`src/rtl/ctrl_unit_mc.sv`:
```
`default_nettype none
// ============================================================================
// ctrl_unit_mc : multicycle MIPS-subset control FSM with registered outputs
// Revision     : 1.0
// ============================================================================
module ctrl_unit_mc (
   input  logic       clk,
   input  logic       reset,
   input  logic [5:0] opcode,
   input  logic [5:0] funct,
   input  logic       zero,
   output logic       PCWrite,
   output logic       IorD,
   output logic       MemWrite,
   output logic       IRWrite,
   output logic       MDRWrite,
   output logic       ABWrite,
   output logic       ALUOutWrite,
   output logic       RegWrite,
   output logic [2:0] BancoWriteReg,
   output logic [1:0] MemToReg,
   output logic       ALUSrcA,
   output logic [1:0] ALUSrcB,
   output logic [2:0] ALUOp,
   output logic [1:0] PCSource,
   output logic [4:0] state_out,
   output logic       illegal_op
);

   typedef enum logic [4:0] {
      S_RST     = 5'd0,  FETCH0   = 5'd1,  FETCH1  = 5'd2,  FETCH2  = 5'd3,
      DECODE    = 5'd4,  R_EXEC   = 5'd5,  R_WB    = 5'd6,  JR      = 5'd7,
      ADDI_EXEC = 5'd8,  ADDI_WB  = 5'd9,  MEM_ADDR = 5'd10, MEM_RD0 = 5'd11,
      MEM_RD1   = 5'd12, MEM_RD2  = 5'd13, LW_WB   = 5'd14, MEM_WR  = 5'd15,
      BEQ       = 5'd16, J        = 5'd17, JAL_LINK = 5'd18, ILLEGAL = 5'd19
   } state_t;

   state_t state;
   state_t nxt;
   logic   pc_write_st;

   always_comb begin
      nxt = FETCH0;
      case (state)
         S_RST:     nxt = FETCH0;
         FETCH0:    nxt = FETCH1;
         FETCH1:    nxt = FETCH2;
         FETCH2:    nxt = DECODE;
         DECODE: begin
            case (opcode)
               6'h00: begin
                  case (funct)
                     6'h20, 6'h22, 6'h24: nxt = R_EXEC;
                     6'h08:               nxt = JR;
                     default:             nxt = ILLEGAL;
                  endcase
               end
               6'h08:   nxt = ADDI_EXEC;
               6'h23:   nxt = MEM_RD0;
               6'h2B:   nxt = MEM_ADDR;
               6'h04:   nxt = BEQ;
               6'h02:   nxt = J;
               6'h03:   nxt = JAL_LINK;
               default: nxt = ILLEGAL;
            endcase
         end
         R_EXEC:    nxt = R_WB;
         ADDI_EXEC: nxt = ADDI_WB;
         MEM_ADDR:  nxt = MEM_WR;
         MEM_RD0:   nxt = MEM_RD1;
         MEM_RD1:   nxt = MEM_RD2;
         MEM_RD2:   nxt = LW_WB;
         JAL_LINK:  nxt = J;
         default:   nxt = FETCH0;
      endcase
   end

   // Outputs are decoded from the state being entered so they line up with it.
   always_ff @(posedge clk) begin
      pc_write_st   <= 1'b0;
      IorD          <= 1'b0;
      MemWrite      <= 1'b0;
      IRWrite       <= 1'b0;
      MDRWrite      <= 1'b0;
      ABWrite       <= 1'b0;
      ALUOutWrite   <= 1'b0;
      RegWrite      <= 1'b0;
      BancoWriteReg <= 3'd0;
      MemToReg      <= 2'd0;
      ALUSrcA       <= 1'b0;
      ALUSrcB       <= 2'd0;
      ALUOp         <= 3'b000;
      PCSource      <= 2'd0;
      illegal_op    <= 1'b0;
      if (!reset) begin
         state         <= S_RST;
         RegWrite      <= 1'b1;
         BancoWriteReg <= 3'd3;
         MemToReg      <= 2'd3;
      end else begin
         state <= nxt;
         case (nxt)
            S_RST: begin
               RegWrite      <= 1'b1;
               BancoWriteReg <= 3'd3;
               MemToReg      <= 2'd3;
            end
            FETCH2: begin
               IRWrite     <= 1'b1;
               pc_write_st <= 1'b1;
               ALUSrcB     <= 2'd1;
               ALUOp       <= 3'b001;
            end
            DECODE: begin
               ABWrite     <= 1'b1;
               ALUOutWrite <= 1'b1;
               ALUSrcB     <= 2'd3;
               ALUOp       <= 3'b001;
            end
            R_EXEC: begin
               ALUSrcA     <= 1'b1;
               ALUOutWrite <= 1'b1;
               case (funct)
                  6'h22:   ALUOp <= 3'b010;
                  6'h24:   ALUOp <= 3'b011;
                  default: ALUOp <= 3'b001;
               endcase
            end
            R_WB: begin
               RegWrite      <= 1'b1;
               BancoWriteReg <= 3'd1;
            end
            JR: begin
               pc_write_st <= 1'b1;
               PCSource    <= 2'd3;
            end
            // MEM_RD0 is the lw address cycle, keeping lw at two memory-wait cycles.
            ADDI_EXEC, MEM_ADDR, MEM_RD0: begin
               ALUSrcA     <= 1'b1;
               ALUSrcB     <= 2'd2;
               ALUOp       <= 3'b001;
               ALUOutWrite <= 1'b1;
            end
            ADDI_WB:  RegWrite <= 1'b1;
            MEM_RD1:  IorD <= 1'b1;
            MEM_RD2: begin
               IorD     <= 1'b1;
               MDRWrite <= 1'b1;
            end
            LW_WB: begin
               RegWrite <= 1'b1;
               MemToReg <= 2'd1;
            end
            MEM_WR: begin
               IorD     <= 1'b1;
               MemWrite <= 1'b1;
            end
            BEQ: begin
               ALUSrcA  <= 1'b1;
               ALUOp    <= 3'b010;
               PCSource <= 2'd1;
            end
            J: begin
               pc_write_st <= 1'b1;
               PCSource    <= 2'd2;
            end
            JAL_LINK: begin
               RegWrite      <= 1'b1;
               BancoWriteReg <= 3'd4;
               MemToReg      <= 2'd2;
            end
            ILLEGAL:  illegal_op <= 1'b1;
            default: ;
         endcase
      end
   end

   // Branch decision needs the live zero flag, so it bypasses the output register.
   assign PCWrite   = pc_write_st | ((state == BEQ) & zero);
   assign state_out = state;

endmodule
`default_nettype wire

```
`config.mk`:
```
export PLATFORM = ihp-sg13g2
export DESIGN_NAME = ctrl_unit_mc
export DESIGN_NICKNAME = d
export VERILOG_FILES = /design/src/rtl/ctrl_unit_mc.sv
export SDC_FILE = /design/constraint.sdc
export NUM_CORES = 1
export LEC_CHECK = 0
export BUFFER_PORTS_ARGS = -buffer_cell sg13g2_buf_2
export CORE_MARGIN = 17
export CORE_UTILIZATION = 49
export DETAILED_ROUTE_END_ITERATION = 16
export PLACE_DENSITY = 0.89
export SLEW_MARGIN = 20
export SYNTH_ARGS = -nofsm -noshare
export SYNTH_HDL_FRONTEND = slang
export SYNTH_SLANG_ARGS = --single-unit
```
`constraint.sdc`:
```
create_clock -name clk -period 1.4 [get_ports clk]
set_clock_uncertainty 0.15 [all_clocks]
set_input_delay 0.28 -clock clk [delete_from_list [all_inputs] [get_ports clk]]
set_output_delay 0.28 -clock clk [all_outputs]
set_load 0.005 [all_outputs]
```
==> impl_metrics.yaml, run 1 <==
power_and_ir_drop:
  pwr-share-clk_pct: 15.3
  power_density_nw_per_um2: 467
  p_int_mw: 1.47
  power_mw: 1.89
  p_leak_nw: 108
  combinationalPowerShare_pct: 27.1
  seq_power_share_pct: 57.6
  swShare_pct: 22.0
  p_switching_mw: 0.416
  vdd_drop_max_uv: 3000
floorplanning:
  rows: 19
  initial_core_util_pct: 51.8
  core_um2: 5340
  dieWidth_um: 109
  dieHeight_um: 109
  ios: 42
  die-area_um2: 11900
  tap_cells: 0
layout:
  post_route_cells_drive_above_1_share_pct: 26.4
  multi_input_area_um2: 1390
  regArea_um2: 1280
  nets: 322
  area.growth.synth_to_final_pct: 46.2
  utilization_pct: 75.7
  nFillCells: 249
  design_area_um2: 4050
  diodes: 0
  finalNonFillerCells: 307
status:
  run_status: "finished, violations left"
  violations: "setup timing"
clocking:
  clock_latency_ps: 200
  clock_sinks: 26
  clkSlewWorstSetupHoldPaths_ps: 50
  cts_tree: "done"
  cts-root-buf: "buf_4"
  cts_made_buffers: 5
  cts_htree_levels: 2
  clock_path_buffers: 2
routing:
  drtAntennaViolNets: 0
  via_count: 1641
  wl_metal3_mm: 2.26
  dr.pass1.iters: 4
  via_per_inst: 5.35
  wl_metal2_mm: 3.63
  wl_per_cell_um: 20.2
  routed-wl-metal4_um: 317
  drc_errors: 0
  drtIter0Drc: 143
  routed_wl_mm: 6.21
global_route:
  grt_pass1_wl_mm: 10.0
  grt_pass1_vias: 1580
  antenna_found_initial: 0
  grt_max_degree: 9
  overflow: 0
  grt.total_usage_pct: 7.35
sta:
  fin_setup_tns_ps: -216
  tightestPinTransition_ps: 228
  finalCriticalPeriod_ps: 1450
  finalSetupViolations: 8
  max_freq_mhz: 689
  post-route-period-util_pct: 104
  rsz0062_at_grt: "true"
  slew_violations: 0
  setup_ws_ps: -51.1
  relSlewSlack_pct: 90.9
  drv_fanout: 0
  hold_violations: 0
worst_setup_path:
  crit_slowest_cell: "or4_1"
  path_max_fanout: 3
  r2r_cells: 9
  crit_required_ps: 1310
  cp_cell_sequence: "buf_16 -> or4_1 -> nor3_2 -> a21oi_2 -> a221oi_1 -> buf_2 -> buf_8 -> nand3_1 -> o21ai_1"
  rr_startpoint: "state_out[3]$_SDFF_PN0_"
  slowest_delay_ps: 240
  cp-end-kind: "flip-flop"
  crit_family: "simple AND/OR/NAND/NOR gates"
  path_buf_inv: 3
  r2r-end: "MemToReg[1]$_SDFF_PN1_"
  r2r_slack_ps: -50
  path_class: "in2reg"
  arrival_ps: 1360
  crit_path_start_kind: "primary input"
placed_design:
  dpl_cell_area_um2: 3650
  dpl.cell_count: 289
  place_congestion: 0.483
  portBuffers: 40
  dpl.hpwl_mm: 4.82
hold_path:
  hold_path_end: "PCSource[1]$_SDFF_PN0_"
  min_path_type: "in2reg"
  holdPathStages: 3
  hp-start: "reset"
yosys:
  seq_area_frac_synth_pct: 46.0
  synth_top_area_cell: "dfrbpq_1"
  synth-seq-cells: 26
  synth_cell_type_count: 33
  synth_top_area_share_pct: 46.0
  netlist_top_cells_area: "dfrbpq_1, o21ai_1, nor2_1, a21oi_1, nand2b_1"
  synth_area_um2: 2770
  avgSynthCellArea_um2: 15.9
  synth_warnings: 1
  syn_inst: 174
job:
  drv_cap: 0
-- placed cells by master, fill, tap and decap left out, drive strengths merged --
cell,instances
xor2,3
tielo,1
or3,1
nand2b,10
a21oi,10
nand4,2
or2,6
buf,116
nand3b,7
a221oi,5
nand3,5
nor2,18
dfrbpq,26
nand2,9
nor2b,4
or4,4
o21ai,16
and2,9
a22oi,2
nor4,5
tiehi,26
a21o,4
xnor2,1
inv,6
mux2,1
nor3,10
-- what timing repair did --
action,in CTS,in global routing
hold buffers,0,0
setup buffers,9,2
resized for setup,15,14
setup endpoints to repair,11,15
pin swaps,19,13
-- layout make-up --
| type | instances | share of cell area [%] |
|---|---|---|
| clock buffers | 5 | 1.79 |
| clock inverters | 2 | 0.269 |
| inverters | 4 | 0.538 |
| multi-input cells | 132 | 34.4 |
| flip-flops and latches | 26 | 31.6 |
| tie cells | 27 | 4.84 |
| repair buffers | 111 | 26.5 |
-- power by group through the flow --
| stage | Clock, mW | Combinational [mW] | Sequential, mW |
|---|---|---|---|
| CTS | 0.298 | 0.466 | 1.09 |
| detailed placement | 0 | 0.405 | 1.10 |
| global placement | 0 | 0.393 | 1.10 |
| global route | 0.323 | 0.564 | 1.09 |
| finish | 0.290 | 0.512 | 1.09 |
| floorplan | 0 | 0.227 | 1.10 |
-- cells by family after synthesis --
| family | count (synthesis) | synth area share [%] |
|---|---|---|
| XOR/XNOR | 4 | 2.10 |
| flip-flops | 26 | 46.0 |
| AND/OR/NAND/NOR | 90 | 31.9 |
| buffers and inverters | 14 | 5.05 |
| AO/OA/AOI/OAI | 37 | 13.8 |
| other | 2 | 0.525 |
| multiplexers | 1 | 0.656 |
-- synth_stat cells --
master     n
a21o_1     4
a21oi_1   10
a221oi_1   5
a22oi_1    2
and2_1     9
buf_1      4
buf_2      3
buf_4      1
buf_8      2
dfrbpq_1  26
inv_1      4
mux2_1     1
nand2_1    8
nand2_2    1
nand2b_1  10
nand3_1    5
nand3b_1   7
nand4_1    2
nor2_1    18
nor2b_1    4
nor3_1     7
nor3_2     3
nor4_1     3
nor4_2     2
o21ai_1   16
or2_1      4
or2_2      2
or3_1      1
or4_1      4
tiehi      1
tielo      1
xnor2_1    1
xor2_1     3
-- flip-flops by register name (all words and copies together) (netlist names) --
name,flops
MemWrite,1
pc_write_st,1
IorD,1
ALUSrcA,1
MDRWrite,1
ALUSrcB,2
BancoWriteReg,3
MemToReg,2
RegWrite,1
PCSource,2
IRWrite,1
state_out,5
ABWrite,1
ALUOp,2
ALUOutWrite,1
illegal_op,1
-- tightest hold or removal path, cell delays in order --
cell	delay, ps
buf_2	100
nand3b_1	60
o21ai_1	40
-- metal layers --
layer   track usage [%]  up-vias  share of wire (%)
Metal1                -      871                  -
Metal2             21.9      711                 58
Metal3             9.27       59                 36
Metal4                0        0                5.1
Metal5                0        -                  0
-- metrics by stage --
stage                     hold WS (ps)  setup WS, ps
after floorplan                    174         -36.7
after global placement             279          -208
after detailed placement           281          -266
after CTS                          168         -43.6
after global routing               181          -165
final                              170         -51.1
-- worst max-delay path by stage --
stage,start,endpoint,slack [ps],depth (start not counted)
3_3_place_gp,opcode[0],PCSource[0]$_SDFF_PN0_,-210,7
3_5_place_dp,opcode[1],MemToReg[1]$_SDFF_PN1_,-270,7
5_1_grt,opcode[1],ALUOp[0]$_SDFF_PN0_,-170,9
4_1_cts,state_out[1]$_SDFF_PN0_,PCWrite,-40,7
2_1_floorplan,opcode[0],PCSource[0]$_SDFF_PN0_,-40,6
6_report,opcode[0],ALUOp[0]$_SDFF_PN0_,-50,9
(Power assumes the default switching activity.)
==> run 2, diff against run 1 <==
- CELL_PAD_IN_SITES_DETAIL_PLACEMENT: not set -> 1
- CELL_PAD_IN_SITES_GLOBAL_PLACEMENT: not set -> 1
- CORE_UTILIZATION: 49 -> 38
- PLACE_DENSITY: 0.89 -> 0.88
==> run 2 against run 1 <==
Effect of this change: the flow still finishes with violations (setup timing); power grew 1.2%; first-iteration DRC count shrank 43%; utilization shrank 17 points; design area increased by 2.4%; wire length rose by 22%; worst hold slack better by 15 ps; die area is 20% higher; non-clock buffer count is 8 higher; register-to-register slack barely moved; cell count increased by 2.6%; highest routed layer unchanged.
==> impl_metrics.yaml, run 2 (synthesis gave the netlist of run 1 again) <==
placed_design:
  place_congestion: 0.518
  dp_slack_ps: -281
  dpl.hpwl_mm: 5.50
  portBuffers: 40
  dpl.cell_count: 291
global_route:
  antenna_found_initial: 0
  overflow: 0
  grt_pass1_vias: 1766
  grt_pass1_wl_mm: 11.6
  grt_max_degree: 9
  grt.total_usage_pct: 7.07
power_and_ir_drop:
  p_leak_nw: 169
  p_switching_mw: 0.431
  p_int_mw: 1.48
  power_density_nw_per_um2: 462
  vdd_drop_max_uv: 3210
  seq_power_share_pct: 57.0
  pwr-share-clk_pct: 15.1
  swShare_pct: 22.5
  combinationalPowerShare_pct: 27.9
sta:
  drv_fanout: 0
  fin_setup_tns_ps: -218
  relSlewSlack_pct: 88.3
  setup_ws_ps: -62.8
  tightestPinTransition_ps: 293
  max_freq_mhz: 684
  rsz0062_at_grt: "true"
  hold_ws_ps: 185
  finalCriticalPeriod_ps: 1460
  slew_violations: 0
  post-route-period-util_pct: 104
  finalSetupViolations: 9
  hold_violations: 0
worst_setup_path:
  path_buf_inv: 2
  crit_path_start_kind: "primary input"
  cp-end-kind: "flip-flop"
  rr_startpoint: "state_out[3]$_SDFF_PN0_"
  path_class: "in2reg"
  cp-endpoint: "ALUSrcA$_SDFF_PN0_"
  crit_family: "simple AND/OR/NAND/NOR gates"
  cp.depth: 8
  r2r_cells: 8
  arrival_ps: 1360
  path_max_fanout: 4
  cp-startpoint: "opcode[0]"
  r2r_slack_ps: -40
  crit_required_ps: 1300
  cp_cell_sequence: "buf_16 -> or4_1 -> nor3_2 -> a21oi_1 -> a221oi_1 -> buf_2 -> nand3_1 -> o21ai_1"
  crit_slowest_cell: "or4_1"
  slowest_delay_ps: 240
  r2r-end: "ALUSrcA$_SDFF_PN0_"
clocking:
  clock_path_buffers: 2
  clkSlewWorstSetupHoldPaths_ps: 50
  clock_latency_ps: 190
  cts_tree: "done"
  cts-root-buf: "buf_4"
  clock_sinks: 26
  cts_htree_levels: 2
  cts_made_buffers: 5
  hold_buffers: 0
routing:
  via_per_inst: 5.57
  via_count: 1756
  dr.pass1.iters: 4
  routed_wl_mm: 7.55
  routed-wl-metal4_um: 238
  wl_metal2_mm: 4.50
  wl_per_cell_um: 24.0
  drtAntennaViolNets: 0
  drc_errors: 0
  wl_metal3_mm: 2.81
  drtIter0Drc: 82
floorplanning:
  initial_core_util_pct: 39.2
  core_um2: 7070
  dieWidth_um: 119
  rows: 22
  die-area_um2: 14200
  dieHeight_um: 119
  tap_cells: 0
  ios: 42
layout:
  finalNonFillerCells: 315
  diodes: 0
  area.growth.synth_to_final_pct: 49.7
  nets: 330
  final_cell_mix: "buf_1, buf_2, tiehi"
  post_route_cells_drive_above_1_share_pct: 26.3
  largest_reg_flops: 5
  layout_commonest_cell: "buf_1"
hold_path:
  hp-start: "reset"
  min_path_type: "in2reg"
status:
  run_status: "finished, violations left"
  violations: "setup timing"
job:
  drv_cap: 0
-- run 2: changes by cell type in the layout (fill, tap and decap cells not counted), sizes merged --
cell  delta
buf      +8
-- run 2: final cells by class --
class | instances | area, µm²
sequential | 26 | 1280
fill | 528 | 2920
multi-input combinational | 132 | 1370
tie | 27 | 196
clock inverter | 2 | 10.9
clock buffer | 5 | 72.6
timing repair buffer | 119 | 1190
inverter | 4 | 21.8
-- run 2: how the worst min path moves through the flow --
stage / endpoint / slack [ps] / depth (start not counted)
after detailed placement: MDRWrite$_SDFF_PN0_ / 210 / 2
after global placement: MDRWrite$_SDFF_PN0_ / 210 / 2
final: PCSource[1]$_SDFF_PN0_ / 180 / 3
after floorplan: BancoWriteReg[0]$_SDFF_PN1_ / 170 / 2
after CTS: ALUSrcA$_SDFF_PN0_ / 180 / 3
after global routing: PCSource[1]$_SDFF_PN0_ / 200 / 3
-- run 2: repair_timing --
item / 4_1_cts / 5_1_grt
pin swaps: 25 / 20
setup buffers: 10 / 8
cloned: 0 / 0
hold endpoints to repair: 0 / 0
gates resized for setup: 23 / 7
endpoints found under the setup margin: 11 / 13
-- run 2: through the flow --
stage / utilization [%] / power [mW] / instance area (µm²)
after floorplan: - / 1.33 / 2950
after global placement: 52.4 / 1.51 / 3700
after detailed placement: 52.4 / 1.53 / 3700
after global routing: 58.6 / 2.00 / 4140
final: 58.6 / 1.91 / 4140
after CTS: 57.0 / 1.88 / 4030
-- run 2: power by group through the flow --
stage | clock, mW | sequential, mW | combinational, mW
finish | 0.289 | 1.09 | 0.533
global route | 0.323 | 1.09 | 0.585
CTS | 0.292 | 1.09 | 0.493
detailed placement | 0 | 1.10 | 0.427
global placement | 0 | 1.10 | 0.409
floorplan | 0 | 1.10 | 0.227
-- run 2: per-layer routing --
metal	GRT usage (%)	part of all wire, %	up-vias
Metal2	20.0	60	826
Metal3	9.56	37	46
Metal1	-	-	884
Metal5	0	0	-
Metal4	0	3.2	0
-- run 2: tightest hold or removal path, stage by stage --
cell and delay [ps]:
buf_2 100, nand3b_1 70, o21ai_1 40
==> run 3, diff against run 2 <==
- CTS_CLUSTER_DIAMETER: not set -> 200
- PLACE_DENSITY: 0.88 -> not set
- PLACE_DENSITY_LB_ADDON: not set -> 0.12
==> run 3 against run 2 <==
Effect of this change: the run still ends with setup timing unresolved; die area is the same; critical path type unchanged; critical path depth grew 1; worst hold slack lost 45 ps; highest routed layer is now Metal5; largest cell class unchanged; non-clock buffer count grew 5; first-iteration DRC count grew 63%; sequential cell count is the same; utilization grew 0.077 points.
==> impl_metrics.yaml, run 3 (synthesis gave the netlist of run 1 again) <==
power_and_ir_drop:
  p_leak_nw: 171
  p_switching_mw: 0.434
  vdd_drop_max_uv: 3410
  pwr-share-clk_pct: 15.8
  p_int_mw: 1.46
  power_density_nw_per_um2: 456
  combinationalPowerShare_pct: 26.7
  swShare_pct: 23.0
  seq_power_share_pct: 57.5
  power_mw: 1.89
worst_setup_path:
  crit_slowest_cell: "or4_1"
  crit_path_start_kind: "primary input"
  path_max_fanout: 4
  cp-end-kind: "flip-flop"
  crit_required_ps: 1310
  arrival_ps: 1400
  slowest_delay_ps: 230
  path_class: "in2reg"
  cp_cell_sequence: "buf_16 -> or4_1 -> buf_1 -> and2_1 -> or4_1 -> buf_1 -> a21o_2 -> mux2_1 -> o21ai_1"
status:
  violations: "setup timing"
  run_status: "finished, violations left"
clocking:
  clock_path_buffers: 2
  clock_latency_ps: 200
  clkSlewWorstSetupHoldPaths_ps: 50
  clock_sinks: 26
  cts-root-buf: "buf_4"
  cts_made_buffers: 5
  cts_tree: "done"
  cts_htree_levels: 2
floorplanning:
  core_um2: 7070
  dieHeight_um: 119
  die-area_um2: 14200
  ios: 42
  rows: 22
  dieWidth_um: 119
  tap_cells: 0
  initial_core_util_pct: 39.2
layout:
  finalNonFillerCells: 320
  layout_commonest_cell: "buf_1"
  nFillCells: 515
  largest_reg_flops: 5
  final_cell_mix: "buf_1, buf_2, tiehi"
  design_area_um2: 4150
  post_route_cells_drive_above_1_share_pct: 25.3
  utilization_pct: 58.7
  diodes: 0
  area.growth.synth_to_final_pct: 49.9
  nets: 335
sta:
  hold_violations: 0
  relSlewSlack_pct: 90.4
  drv_fanout: 0
  hold_ws_ps: 140
  setup_ws_ps: -91.9
  slew_violations: 0
  rsz0062_at_grt: "true"
  tightestPinTransition_ps: 241
  finalSetupViolations: 10
  max_freq_mhz: 670
  fin_setup_tns_ps: -672
  finalCriticalPeriod_ps: 1490
  post-route-period-util_pct: 107
routing:
  dr.pass1.iters: 4
  routed_wl_mm: 7.28
  via_per_inst: 5.35
  wl_per_cell_um: 22.8
  via_count: 1711
  drtAntennaViolNets: 0
  drc_errors: 0
  drtIter0Drc: 134
placed_design:
  place_congestion: 0.483
  dp_slack_ps: -277
  dpl.hpwl_mm: 5.57
  portBuffers: 40
  dpl_cell_area_um2: 3670
  dpl.cell_count: 292
global_route:
  grt_pass1_vias: 1709
  antenna_found_initial: 0
  grt.total_usage_pct: 6.96
  grt_pass1_wl_mm: 11.1
  overflow: 0
  grt_max_degree: 9
hold_path:
  min_path_type: "in2reg"
job:
  drv_cap: 0
[run 3: changes by cell type in the layout (fill, tap and decap cells not counted), sizes merged]
| cell | previous run | this run |
|---|---|---|
| buf | 124 | 129 |
[run 3: critical path: cells and delay by family]
family	cells	cell delay [ps]
compound gates	2	250
mux	1	140
buf+inv	3	220
simple gates	3	510
[run 3: worst paths after layout]
kind | start | to | slack (ps) | depth (start not counted)
worst max register to register | state_out[3]$_SDFF_PN0_ | ALUOp[1]$_SDFF_PN0_ | -50 | 7
worst max-delay path | opcode[5] | ALUSrcA$_SDFF_PN0_ | -90 | 9
worst min-delay path | reset | MemToReg[1]$_SDFF_PN1_ | 140 | 2
worst min register to register | state_out[1]$_SDFF_PN0_ | MDRWrite$_SDFF_PN0_ | 310 | 2
[run 3: layout make-up]
class | count | area, µm² | area share [%]
tie | 27 | 196 | 4.72
clock inverter | 2 | 10.9 | 0.262
timing repair buffer | 124 | 1180 | 28.5
inverter | 4 | 21.8 | 0.525
sequential | 26 | 1280 | 30.8
multi-input combinational | 132 | 1390 | 33.5
clock buffer | 5 | 72.6 | 1.75
[run 3: timing repair]
item / CTS / global route
hold buffers: 0 / 0
endpoints found under the hold margin: 0 / 0
pin swaps: 14 / 12
setup buffers: 18 / 4
gates resized for setup: 23 / 7
setup endpoints to repair: 11 / 14
[run 3: power groups by stage]
stage	Sequential, mW	Clock [mW]	Combinational [mW]
detailed placement	1.10	0	0.419
finish	1.09	0.298	0.506
floorplan	1.10	0	0.227
global placement	1.10	0	0.400
global route	1.09	0.340	0.553
CTS	1.09	0.313	0.492
[run 3: per-layer routing]
metal / vias to the layer above / global-route usage [%] / wire length (µm)
Metal1: 899 / - / -
Metal2: 765 / 20.0 / 4330
Metal4: 2 / 0.301 / 281
Metal5: - / 0 / 3
Metal3: 45 / 8.95 / 2670
